<file path="config.mk">
export PLATFORM = asap7
export DESIGN_NAME = led_mode_sequencer
export DESIGN_NICKNAME = d
export VERILOG_FILES = /design/src/rtl/led_mode_sequencer.sv
export SDC_FILE = /design/constraint.sdc
export NUM_CORES = 1
export LEC_CHECK = 0
export BUFFER_PORTS_ARGS = -buffer_cell BUFx2_ASAP7_75t_R
export CELL_PAD_IN_SITES_DETAIL_PLACEMENT = 1
export CELL_PAD_IN_SITES_GLOBAL_PLACEMENT = 2
export CORE_MARGIN = 1.2
export CORE_UTILIZATION = 25
export CORNER = TC
export CTS_BUF_LIST = BUFx8_ASAP7_75t_R
export CTS_CLUSTER_SIZE = 30
export DETAILED_ROUTE_END_ITERATION = 7
export GPL_ROUTABILITY_DRIVEN = 0
export GPL_TIMING_DRIVEN = 0
export PLACE_DENSITY_LB_ADDON = 0.1
export REMOVE_ABC_BUFFERS = 1
export SYNTH_ARGS = -nofsm -noshare
export SYNTH_HDL_FRONTEND = slang
export SYNTH_SLANG_ARGS = --single-unit
</file>
<file path="constraint.sdc">
# times in ps, capacitances in fF
create_clock -name clk -period 305 [get_ports clk]
set_input_delay 30.5 -clock clk [delete_from_list [all_inputs] [get_ports clk]]
set_output_delay 30.5 -clock clk [all_outputs]
set_load 2 [all_outputs]
</file>
<file path="src/rtl/led_mode_sequencer.sv">
// led_mode_sequencer
// Selects the frame presented to the LED shift register. Mode 0 builds a frame
// from the colour switches and is sent manually. Modes 1..NUM_MODES-1 stream
// frames from extData continuously. Mode changes are deferred to a frame
// boundary (frameDone) so that a frame is never torn.
// Optional build macro BLANK_ON_SWITCH_EN: on a mode switch, one all-zero frame
// is inserted before the new mode takes effect.
module led_mode_sequencer #(
    parameter  int NUM_LEDS  = 4,
    parameter  int NUM_MODES = 4,
    localparam int MODE_W    = $clog2(NUM_MODES),
    localparam int FRAME_W   = NUM_LEDS * 24
) (
    input  logic                               clk,
    input  logic                               reset,
    input  logic                               changeMode,
    input  logic [MODE_W-1:0]                  modeSet,
    input  logic                               send,
    input  logic [3:0]                         Green,
    input  logic [3:0]                         Red,
    input  logic [3:0]                         Blue,
    input  logic [(NUM_MODES-1)*FRAME_W-1:0]   extData,
    input  logic                               frameDone,
    output logic                               go,
    output logic [FRAME_W-1:0]                 regVal,
    output logic [MODE_W-1:0]                  mode,
    output logic                               busy
);

    typedef enum logic [1:0] {
        RUN     = 2'd0,
`ifdef BLANK_ON_SWITCH_EN
        BLANK   = 2'd2,
`endif
        PENDING = 2'd1
    } state_t;

    state_t              state;
    state_t              stateNext;
    logic [MODE_W-1:0]   pendMode;
    logic [MODE_W-1:0]   pendNext;
    logic [MODE_W-1:0]   modeNext;
    logic                sendReq;
    logic                sendReqNext;
    logic                changePrev;
    logic                sendPrev;
    logic                changeEdge;
    logic                sendEdge;
    logic                modeValid;
    logic                validEdge;
    logic                loadMode;
    logic [FRAME_W-1:0]  frameNext;

    // A held button level produces a single event on its rising edge.
    assign changeEdge = changeMode & ~changePrev;
    assign sendEdge   = send & ~sendPrev;

    // Requests for modes that do not exist are dropped.
    assign modeValid  = ({{(32-MODE_W){1'b0}}, modeSet} < NUM_MODES);
    assign validEdge  = changeEdge & modeValid;

    // The newest valid request always wins, even in the cycle it commits.
    assign pendNext   = validEdge ? modeSet : pendMode;
    assign modeNext   = loadMode ? pendNext : mode;

    // State register.
    always_ff @(posedge clk) begin
        if (!reset) begin
            state <= RUN;
        end else begin
            state <= stateNext;
        end
    end

    // Next-state logic; loadMode marks the cycle the pending mode is applied.
    always_comb begin
        stateNext = state;
        loadMode  = 1'b0;
        case (state)
            RUN: begin
                if (validEdge) begin
                    if (frameDone) begin
                        // Request lands on a frame boundary: commit immediately.
`ifdef BLANK_ON_SWITCH_EN
                        stateNext = BLANK;
`else
                        loadMode  = 1'b1;
`endif
                    end else begin
                        stateNext = PENDING;
                    end
                end
            end
            PENDING: begin
                if (frameDone) begin
`ifdef BLANK_ON_SWITCH_EN
                    stateNext = BLANK;
`else
                    stateNext = RUN;
                    loadMode  = 1'b1;
`endif
                end
            end
`ifdef BLANK_ON_SWITCH_EN
            BLANK: begin
                if (frameDone) begin
                    stateNext = RUN;
                    loadMode  = 1'b1;
                end
            end
`endif
            default: begin
                stateNext = RUN;
            end
        endcase
    end

    // Manual-send request: a commit into mode 0 starts idle, a fresh send edge
    // outranks the frameDone that would otherwise clear it.
    always_comb begin
        sendReqNext = sendReq;
        if (loadMode && (pendNext == '0)) begin
            sendReqNext = 1'b0;
        end else if (sendEdge && (mode == '0) && (state == RUN)) begin
            sendReqNext = 1'b1;
        end else if (frameDone) begin
            sendReqNext = 1'b0;
        end
    end

    // Control registers: applied mode, pending mode, send request, edge history.
    always_ff @(posedge clk) begin
        if (!reset) begin
            mode       <= '0;
            pendMode   <= '0;
            sendReq    <= 1'b0;
            changePrev <= 1'b0;
            sendPrev   <= 1'b0;
        end else begin
            mode       <= modeNext;
            pendMode   <= pendNext;
            sendReq    <= sendReqNext;
            changePrev <= changeMode;
            sendPrev   <= send;
        end
    end

    // Output decode: streaming modes and switch-over states keep the shifter running.
    always_comb begin
        busy = (state != RUN);
        go   = 1'b1;
        if ((state == RUN) && (mode == '0)) begin
            go = sendReq;
        end
    end

    // Frame selection for the current mode; LED0 occupies the MSBs.
    always_comb begin
        frameNext = {NUM_LEDS{Green, 4'h0, Red, 4'h0, Blue, 4'h0}};
        for (int m = 1; m < NUM_MODES; m++) begin
            if (mode == MODE_W'(m)) begin
                frameNext = extData[(m-1)*FRAME_W +: FRAME_W];
            end
        end
`ifdef BLANK_ON_SWITCH_EN
        if (state == BLANK) begin
            frameNext = '0;
        end
`endif
    end

    // Frame load register, refreshed every cycle.
    always_ff @(posedge clk) begin
        if (!reset) begin
            regVal <= '0;
        end else begin
            regVal <= frameNext;
        end
    end

endmodule

</file>
Yosys cells after proc, flatten, opt, wreduce, memory -nomap -nowiden
Index checks and enable logic that the tools add are counted.
- register bits after elaboration: 105
- latch bits: 0
- RAM bits: 0
- memory bits (read-only): 0
- output and inout bits: 100
- logic and storage cells: 44
- memories: 0
- add/sub/neg operators: 0
- multipliers: 0
- divide/modulo/power cells: 0
- magnitude comparators: 0
- equal/unequal tests: 7
- shift operators: 0
- mux-type cells: 14
- bitwise operators: 5
- reduce and logical (&&, ||, !) cells: 11
- operators by type and width (kind ; number):
    96-bit 2-to-1 mux ; 3
    2-bit 2-to-1 mux ; 4
    2-bit logical NOT ; 3
    2-bit != test, second input constant ; 3
    1-bit 2-to-1 mux ; 5
    2-bit by 1-bit == test with 1-bit output, second input constant ; 2
    2-bit == test, second input constant ; 2
    1-bit logical AND ; 4
    2-bit one-hot mux with 2 select lines ; 1
    2-bit nonzero test ; 2
    1-bit inverter ; 3
    3-bit AND reduction ; 1
    1-bit bitwise AND ; 2
    1-bit one-hot mux with 2 select lines ; 1
    2-bit OR reduction ; 1

Depth between registers and ports, before layout
Gate-level depths: netlist of run 1.
- word-level depth: 6
- mapped depth: 6

Worst setup path before layout of run 1
No wires, ideal clock.
- path type: register to register
- start: register mode[1]
- end: register regVal[29]
- setup time: 20.1 ps
- arrival time: 202.4 ps
- required time: 284.9 ps
- path slack: 82.4 ps
- cell stages (with the launch flop): 6
- period minus slack after synthesis: 222.6 ps
- path through: DFFHQNx1 > INVx1 > NAND2x1 > BUFx3 > BUFx2 > OA211x2
- word-level cells in the longest chain between the ends: 4
- elaborated cells between the ends (all ways): 6
- ends and longest elaborated chain (element ; line ; source):
    start: declaration ; 26 ; output logic [MODE_W-1:0] mode,
    start signal: assignment ; 140 ; mode <= modeNext;
    2-bit by 1-bit == test with 1-bit output ; 161 ; if (mode == MODE_W'(m)) begin
    96-bit 2-to-1 mux (2 in series) ; 161 ;
    96-bit 2-to-1 mux (*) ; 161 ;
    end signal: assignment ; 177 ; regVal <= frameNext;
    end: declaration ; 25 ; output logic [FRAME_W-1:0] regVal,
Every way passes the cells marked *; elsewhere a longest branch is shown, timed or not.
A chain may end at the register's enable or synchronous reset.

Worst setup path after layout of run 1
- start: register mode[0]
- end: output mode[0]
No word-level cell between the ends.

==> impl_results.md, run 1 <==
* Final Max Slew Viols at 0
* Die ar. at 418 um2
* RSZ-0062 raised after global routing: no
* Root buf cell: BUFx8
* Seq/Total Area, Yosys at 0.372
* Global-route wire length before repair at 4.21 mm
* H-tree level count at 3
* Relative slew slack at 0.744
* Worst Skew at about 3.2 ps
* Fin. Hold Viols at 0
* Fin Setup TNS at 0 ps
* Clock latency on the worst-skew pair at around 57 ps
* Worst setup SP type: register
* Overall Power at between 0.001 and 0.0015 W
* Drt initial violations at roughly 100
* Setup Crit Path Kind: register to output port
* Pre-CTS setup slack at -142 ps
* DR WL/cell at around 2.4 um
* Cells after DPL at between 1000 and 1500
* Post-route insts no fill at 1261
* Req. time, crit path at between 200 and 300 ps
* Layout cell share with drive strength beyond 1 at 0.628
* Largest net degree at the start of global routing at 51
* Dpl hpwl at approximately 2.3 mm
* Crit. End Element: output port
* Syn avg cell area at 0.112 um2
* Crit-path max FO at 51
* Final setup vio count at 0
* Yosys cell types at 16
* Clock transition at the registers of the reported paths at 21 ps
* Via density at between 5 and 6
* Worst Hold Class: input port to register
* Delay-heaviest family, CP: buffers and inverters
* Row count at 66
* Layer with the highest usage: M2
* Worst Tran Pin Value at roughly 82 ps
* Crit-path cells: BUFx24, CKINVDCx11, BUFx2
* Max VDD drop at between 0.002 and 0.0025 V
* Total gr overflow at 0
* Vias in the first global route at ~7600
* Clk buf depth at 2
* Port-buffer cells at between 400 and 500
* N_diodes at 0
* Fmax achieved at roughly 3.5 GHz
* M4 Track Usage GR at 0.0748
* DRT Wirelength at 2.97 mm
* Area growth from synthesis to layout at 44.8%
* Die width at 20.5 um
* MaxCap Viol Count at 0
* Power Dens Cells at ~9000 nW/um2
* Crit path max-delay cell type: DFFHQNx3
* Initial Util at 0.254
* GR Util M2 at 0.161
* Buffers and inverters on the worst path at 3
* Core box area at 320 um2
* Synthesized instance count at around 730
* Clock net sink count at roughly 100
* Period Utilization, post-route at 0.940
* LEAKAGE at about 100 nW
* Register bit count reported by yosys at approximately 100
* Worst EP arrival at between 200 and 300 ps
* TritonCTS Buffers at 9
* GR Util M3 at 0.128
* Layout Nets at between 1000 and 1500
* I/O pin count at ~410
* Final Util at 0.368
* Mapped Area at 81.5 um2
* Number of routed nets with antenna violations at 0
* Tmin final at 287 ps
* Outcome: finished clean
* DRC viols at 0
* DRT Pass-1 Iters at 4
* Synth warnings at 1
* Final setup margin at about 18 ps
* DR vias at between 7000 and 8000
* GRT Total Usage at 0.0829
* CP max stage delay at a little under 80 ps
* CTS tree: built
* Chip Height at a little over 20 um
==> path summary, 6_finish.rpt <==
| kind | startpoint | slack [ps] | depth (start not counted) | to |
|---|---|---|---|---|
| min reg2reg | pendMode[0]$_SDFF_PN0_ | 65 | 2 | pendMode[0]$_SDFF_PN0_ |
| max | mode[0]$_SDFFE_PN0P_ | 18 | 3 | mode[0] |
| min | extData[142] | 3 | 2 | regVal[46]$_SDFF_PN0_ |
| max reg2reg | mode[0]$_SDFFE_PN0P_ | 28 | 5 | regVal[80]$_SDFF_PN0_ |
==> routing by layer <==
metal / part of all wire / wire [um] / up-vias
M7: 0 / 0 / -
M6: 0 / 0 / 0
M5: 0.11 / 326 / 4
M4: 0.18 / 529 / 209
M3: 0.34 / 1010 / 548
M2: 0.37 / 1100 / 3669
M1: - / - / 3126
==> layout by cell type (no fill, tap or decap), drive strengths merged, types with 4 or more instances in the layout <==
| cell | n |
|---|---|
| INV | 203 |
| OA21 | 49 |
| AND3 | 4 |
| AO22 | 48 |
| NAND2 | 20 |
| AO21 | 50 |
| BUF | 448 |
| AND2 | 101 |
| DFFHQN | 104 |
| OA211 | 98 |
==> layout make-up <==
cell class                      instances  area, um2
Tap cell                              132       3.85
Sequential cell                       104       30.4
Clock buffer                            9       1.57
Fill cell                            2140        202
Inverter                              197       9.00
Multi-Input combinational cell        373       38.6
Clock inverter                          7      0.569
Timing Repair Buffer                  439       34.1
==> stage by stage <==
stage	area, um2	hold WS, ps
4_1_cts	117	0.0000208
3_3_place_gp	111	56.1
6_report	118	2.91
5_1_grt	118	0.0136
2_1_floorplan	77.2	32.4
3_5_place_dp	113	56.3
==> report_power, final <==
group / switching [W] / internal, W
clock: 0.000155 / 0.000111
sequential: 0.00000939 / 0.000445
combinational: 0.000136 / 0.000203
==> flip-flops by register name, indices dropped and copies added, names as in the netlist <==
register,flops
regVal,96
mode,2
pendMode,2
changePrev,1
sendPrev,1
sendReq,1
state,1
==> repair_timing <==
item,in CTS,in global routing
pin swaps,0,1
hold buffers,9,12
cloned,0,1
setup buffers,3,0
setup endpoints to repair,98,86
gates resized for setup,7,10
hold endpoints to repair,9,12
==> cells by family after synthesis <==
logic type	Yosys count	share of synthesized area
DFF	104	0.372
buffers and inverters	250	0.159
and+or+nand+nor	126	0.135
AOI/OAI and AO/OA	246	0.334
==> synth_stat cells (all sizes together) <==
cell type  count  area [um2]
AO21          50        4.37
NAND2         20        1.75
BUF           53        4.32
AO32           1       0.117
OA21          49        5.00
INV          197        8.63
AND2         100        8.75
OA211         98        11.4
OR2            2       0.175
DFFHQN       104        30.3
AO22          48        6.30
AND3           4       0.350
==> worst register-to-register path, stage delays in order (launching register included) <==
cell and delay [ps]:
DFFHQNx3 78, BUFx24 38, CKINVDCx11 33, AND2x4 63, AO22x1 34, AND2x2 20
Note: power is estimated with default switching activity, not from simulation.
==> run 2, diff against run 1 <==
--- a/config.mk
+++ b/config.mk
@@ -9,7 +9,7 @@
 export CELL_PAD_IN_SITES_DETAIL_PLACEMENT = 1
 export CELL_PAD_IN_SITES_GLOBAL_PLACEMENT = 2
 export CORE_MARGIN = 1.2
-export CORE_UTILIZATION = 25
+export CORE_UTILIZATION = 22
 export CORNER = TC
 export CTS_BUF_LIST = BUFx8_ASAP7_75t_R
 export CTS_CLUSTER_SIZE = 30
==> constraint.sdc (replaced) <==
# times in ps, capacitances in fF
create_clock -name clk -period 260 [get_ports clk]
set_input_delay 26 -clock clk [delete_from_list [all_inputs] [get_ports clk]]
set_output_delay 26 -clock clk [all_outputs]
set_load 2 [all_outputs]
==> impl_results.md, run 2 (synthesis results as in run 1) <==
* Crit path depth at 7 (+4)
* Crit path max-delay cell type: DFFHQNx3
* Fillers at 2348 (+9.7%)
* Fin Setup TNS at -104 ps (-104 ps)
* Power Dens Cells at 10200 nW/um2 (+14%)
* Final setup margin at -8.64 ps (-27.0 ps)
* Crit. End Element: register
* Failing checks: setup timing
* Drt initial violations at 89 (-13%)
* Crit-path cells: BUFx16f, BUFx12f, BUFx3, NAND2x2, OA211x2, INVx1, OA211x2
* Total gr overflow at 0 (unchanged)
* Fin. Hold Viols at 0 (unchanged)
* DR vias at 8051 (+6.6%)
* Die width at 21.6 um (+5.8%)
* Final Max Slew Viols at 0 (unchanged)
* DRC viols at 0 (unchanged)
* Global-route wire length before repair at 4.73 mm (+12%)
* Clk buf depth at 2 (unchanged)
* Commonest cells after routing, fill and taps aside: BUFx2 (460), INVx1 (195), DFFHQNx1 (102)
* Reg-to-reg startpoint: mode[0]$_SDFFE_PN0P_
* Wire length on M2 at 1.31 mm (+19%)
* Chip Height at 21.6 um (+5.8%)
* Worst EP arrival at 322 ps (+66 ps)
* Largest net degree at the start of global routing at 51 (unchanged)
* Crit-path max FO at 15 (-71%)
* Placed Area at 113 um2 (+0.10%)
* Top flop regs: regVal x96, mode x2, pendMode x2
* Row count at 70 (+6.1%)
* Max VDD drop at 0.00273 V (+16%)
* CTS tree: built
* Tmin final at around 270 ps
* Layout cell share with drive strength beyond 1 at 0.656 (+0.0283)
* LEAKAGE at 115 nW (+10%)
* MaxCap Viol Count at 0 (unchanged)
* Period Utilization, post-route at 1.03
* Fmax achieved at roughly 3.7 GHz
* WL M3 at 1.33 mm (+31%)
* DR WL/cell at 2.61 um (+11%)
* Worst Skew at 3.93 ps (+0.701 ps)
* Clock net sink count at 104 (unchanged)
* DRT Wirelength at 3.47 mm (+17%)
* Relative slew slack at 0.781 (+0.0371)
* Vias in the first global route at 8097 (+7.2%)
* TritonCTS Buffers at 9 (unchanged)
* Clock transition at the registers of the reported paths at 21 ps (about the same)
* Outcome: finished with violations
* R2R setup slack at -9 ps (-37 ps)
* Cells after DPL at 1228 (+0.66%)
* Top Metal Used: M5
* Req. time, crit path at 313 ps (+39 ps)
* Worst Tran Pin Value at 70.0 ps (-11.9 ps)
* Via density at 6.07 (+1.3%)
* WL M4 at 523 um (-1.1%)
* N_diodes at 0 (unchanged)
* H-tree level count at 3 (unchanged)
* R2r endpoint: regVal[68]$_SDFF_PN0_
* Pre-CTS setup slack at -239 ps (-97.2 ps)
* Register area at 30.4 um2 (unchanged)
* Crit-path most repeated cell: OA211x2
* DRT Pass-1 Iters at 4 (unchanged)
* Core box area at 362 um2 (+13%)
* RSZ-0062 raised after global routing: yes
* Die ar. at 469 um2 (+12%)
* Finished Cell Area at 125 um2 (+6.2%)
* Worst Hold Class: input port to register
* Root buf cell: BUFx8
* CP max stage delay at 77 ps (about the same)
* I/O pin count at 407 (unchanged)
* Delay-heaviest family, CP: buffers and inverters
* Port-buffer cells at 406 (unchanged)
* Register-to-Register Path Depth at 7 (+2)
* Max FFs per register at 96 (unchanged)
* Layout Nets at 1490 (+4.1%)
* Number of routed nets with antenna violations at 0 (unchanged)
* CP startpoint: mode[0]$_SDFFE_PN0P_
* Post-route insts no fill at 1327 (+5.2%)
* Clock latency on the worst-skew pair at 58 ps (about the same)
* Footprint of the multi-input gates at 40.7 um2 (+5.5%)
* Top reg by flops: regVal
* Worst setup SP type: register
* Final setup vio count at 32 (+32)
* Buffers and inverters on the worst path at 4 (+1)
* Leading cell type in the layout, fill and taps excluded: BUFx2
* Setup Crit Path Kind: register to register
* Initial Util at 0.225 (-0.0294)
* Dpl hpwl at 2.42 mm (+4.3%)
* Area growth from synthesis to layout at 53.8%
* GRT Total Usage at 0.0847 (+0.00181)
* CP endpoint: regVal[68]$_SDFF_PN0_
==> run 2: power by group <==
group	switching (W)	total, W	internal, W
Clock	0.000178	0.000305	0.000128
Sequential	0.0000111	0.000533	0.000522
Combinational	0.000179	0.000442	0.000264
==> run 2: worst min-delay path by stage <==
stage                     slack [ps]  cells after the start                    end         from
after floorplan                   28                      1   mode[0]$_SDFFE_PN0P_        reset
after global placement            52                      2    sendPrev$_SDFF_PN0_         send
after detailed placement          52                      2    sendPrev$_SDFF_PN0_         send
after CTS                        0.3                      3  regVal[80]$_SDFF_PN0_  extData[80]
after global routing            0.06                      3  regVal[65]$_SDFF_PN0_  extData[65]
final                              4                      3  regVal[26]$_SDFF_PN0_  extData[26]
==> run 2: per-stage QoR <==
stage	total power (W)	hold WS, ps	util
2_1_floorplan	0.000779	27.9	-
3_3_place_gp	0.000942	51.9	0.306
3_5_place_dp	0.000946	52.1	0.313
4_1_cts	0.00129	0.261	0.340
5_1_grt	0.00134	0.0565	0.346
6_report	0.00128	4.35	0.346
==> run 2: what timing repair did <==
action | CTS | global route
hold buffers | 53 | 5
gates resized for setup | 38 | 19
setup endpoints to repair | 100 | 99
pin swaps | 42 | 12
setup buffers | 12 | 1
cloned | 8 | 6
hold endpoints to repair | 53 | 5
==> run 2: worst min-delay path: stages <==
cell	delay, ps
BUFx2	15
AO22x1	19
AND2x2	18
==> run 2: per-layer routing <==
| metal | GRT usage | vias to the layer above |
|---|---|---|
| M3 | 0.139 | 539 |
| M5 | 0.0494 | 0 |
| M7 | 0 | - |
| M2 | 0.174 | 4028 |
| M1 | - | 3250 |
| M4 | 0.0615 | 234 |
| M6 | 0 | 0 |
==> run 2: area by class of cell <==
type	count	share of cell area
Clock buffer	9	0.0126
Clock inverter	6	0.00349
Inverter	197	0.0725
Multi-Input combinational cell	380	0.324
Sequential cell	104	0.242
Tap cell	140	0.0326
Timing Repair Buffer	489	0.310
Timing Repair inverter	2	0.00186
==> run 3, diff against run 2 <==
--- a/config.mk
+++ b/config.mk
@@ -5,7 +5,7 @@
 export SDC_FILE = /design/constraint.sdc
 export NUM_CORES = 1
 export LEC_CHECK = 0
-export BUFFER_PORTS_ARGS = -buffer_cell BUFx2_ASAP7_75t_R
+export BUFFER_PORTS_ARGS = -buffer_cell BUFx3_ASAP7_75t_R
 export CELL_PAD_IN_SITES_DETAIL_PLACEMENT = 1
 export CELL_PAD_IN_SITES_GLOBAL_PLACEMENT = 2
 export CORE_MARGIN = 1.2
==> constraint.sdc (replaced) <==
# times in ps, capacitances in fF
create_clock -name clk -period 260 [get_ports clk]
set_input_delay 13 -clock clk [delete_from_list [all_inputs] [get_ports clk]]
set_output_delay 13 -clock clk [all_outputs]
set_load 2 [all_outputs]
==> impl_results.md, run 3 (synthesis results as in run 1) <==
* Area growth from synthesis to layout at 67.7%
* Worst Skew at 3.49 ps (-0.440 ps)
* Worst Tran Pin Value at 111 ps (+41.1 ps)
* Vias in the first global route at 8525 (+5.3%)
* Dpl hpwl at 2.41 mm (-0.35%)
* Register area at 30.4 um2 (unchanged)
* I/O pin count at 407 (unchanged)
* Final hold slack at 4.43 ps (+0.0820 ps)
* Footprint of the multi-input gates at 39.3 um2 (-3.4%)
* Power Dens Cells at 9870 nW/um2 (-3.4%)
* Max FFs per register at 96 (unchanged)
* Global-route wire length before repair at 4.82 mm (+1.9%)
* Drt initial violations at 77 (-13%)
* Fin Setup TNS at -620 ps (-516 ps)
* Failing checks: setup timing
* DRT Pass-1 Iters at 4 (unchanged)
* Hold path cells at 4 (+1)
* Setup Crit Path Kind: register to register
* Port-buffer cells at 406 (unchanged)
* Outcome: finished with violations
* RSZ-0062 raised after global routing: yes
* Clock transition at the registers of the reported paths at 23 ps (+2 ps)
* Register-to-Register Path Depth at 7 (unchanged)
* Total gr overflow at 0 (unchanged)
* Top flop regs: regVal x96, mode x2, pendMode x2
* LEAKAGE at 135 nW (+17%)
* Worst EP arrival at 325 ps (+4 ps)
* Final Max Slew Viols at 0 (unchanged)
* MaxCap Viol Count at 0 (unchanged)
* DRT Wirelength at 3.42 mm (-1.3%)
* Max VDD drop at 0.00285 V (+4.4%)
* Number of routed nets with antenna violations at 0 (unchanged)
* Initial Util at 0.225 (unchanged)
* Fmax achieved at 3.59 GHz (-3.5%)
* DR vias at 8302 (+3.1%)
* Chip Height at 21.6 um (unchanged)
* Relative slew slack at 0.653 (-0.128)
* Tmin final at 278 ps (+9.80 ps)
* Final setup vio count at 50 (+56%)
* Core box area at 362 um2 (unchanged)
* Req. time, crit path at 307 ps (-6 ps)
* DRC viols at 0 (unchanged)
* Die width at 21.6 um (unchanged)
* Root buf cell: BUFx8
* Crit-path max FO at 45 (+30)
* Layout Nets at 1580 (+6.0%)
* M4 Track Usage GR at 0.0575 (-0.00401)
* TritonCTS Buffers at 9 (unchanged)
* Commonest cells after routing, fill and taps aside: BUFx3 (410), INVx1 (196), BUFx2 (153)
* Worst Hold Class: input port to register
* Leading cell type in the layout, fill and taps excluded: BUFx3
* Fin. Hold Viols at 0 (unchanged)
* N_diodes at 0 (unchanged)
* GR Util M3 at 0.145 (+0.00630)
* CTS tree: built
* GRT Total Usage at 0.0853 (+0.000561)
* Top reg by flops: regVal
* Clock latency on the worst-skew pair at 58 ps (about the same)
* Clock net sink count at 104 (unchanged)
* Row count at 70 (unchanged)
* Layout cell share with drive strength beyond 1 at 0.673 (+0.0167)
* Crit. End Element: register
* Via density at 5.85 (-3.5%)
* Die ar. at 469 um2 (unchanged)
* DR WL/cell at 2.41 um (-7.7%)
* Final setup margin at -18.4 ps (-9.80 ps)
* Layer with the highest usage: M2
* Period Utilization, post-route at 1.07 (+0.0377)
* Overall Power at 0.00135 W (+5.4%)
* Worst setup SP type: register
* H-tree level count at 3 (unchanged)
* Fillers at 2403 (+2.3%)
* Clk buf depth at 2 (unchanged)
* Largest net degree at the start of global routing at 105 (+110%)
* GR Util M2 at 0.173 (-0.000612)
-- run 3: report_power, final --
part | internal (W) | switching [W]
clock | 0.000139 | 0.000179
sequential | 0.000522 | 0.0000110
combinational | 0.000317 | 0.000181
-- run 3: cell type report --
type,count,share of cell area
timing repair inverter,2,0.00171
clock buffer,10,0.0128
multi-input combinational,376,0.287
sequential,104,0.222
timing repair buffer,583,0.377
inverter,197,0.0662
tap,140,0.0299
clock inverter,6,0.00309
-- run 3: worst paths after layout --
| check | startpoint | end | slack, ps |
|---|---|---|---|
| setup / recovery | mode[0]$_SDFFE_PN0P_ | regVal[11]$_SDFF_PN0_ | -18 |
| hold reg to reg | pendMode[0]$_SDFF_PN0_ | pendMode[0]$_SDFF_PN0_ | 64 |
| setup reg to reg | mode[0]$_SDFFE_PN0P_ | regVal[11]$_SDFF_PN0_ | -18 |
| hold / removal | extData[275] | regVal[83]$_SDFF_PN0_ | 4 |
-- run 3: repair_timing --
item,CTS,global route
pin swaps,43,1
cloned,3,5
endpoints found under the setup margin,100,93
setup buffers,10,4
hold buffers,152,1
hold endpoints to repair,101,15
gates resized for setup,27,12
-- run 3: per-layer routing --
metal	routed length, um	part of all wire
M3	1340	0.39
M7	0	0
M5	306	0.089
M4	493	0.14
M2	1280	0.37
M6	0	0
-- run 3: critical path: stages (launching register included) --
cell and delay [ps]:
DFFHQNx3 76, BUFx3 27, BUFx12f 21, CKINVDCx16 23, BUFx4f 24, AO21x1 18
AO22x1 21, AND2x2 20
-- run 3: stage by stage --
stage                     setup slack, ps  std cells  area [um2]   util
after floorplan                      -387        673        77.2      -
after global placement               -681       1219         117  0.322
after detailed placement             -196       1226         119  0.327
after CTS                           -8.03       1407         135  0.372
after global routing                -27.6       1418         137  0.377
final                               -18.4       1418         137  0.377
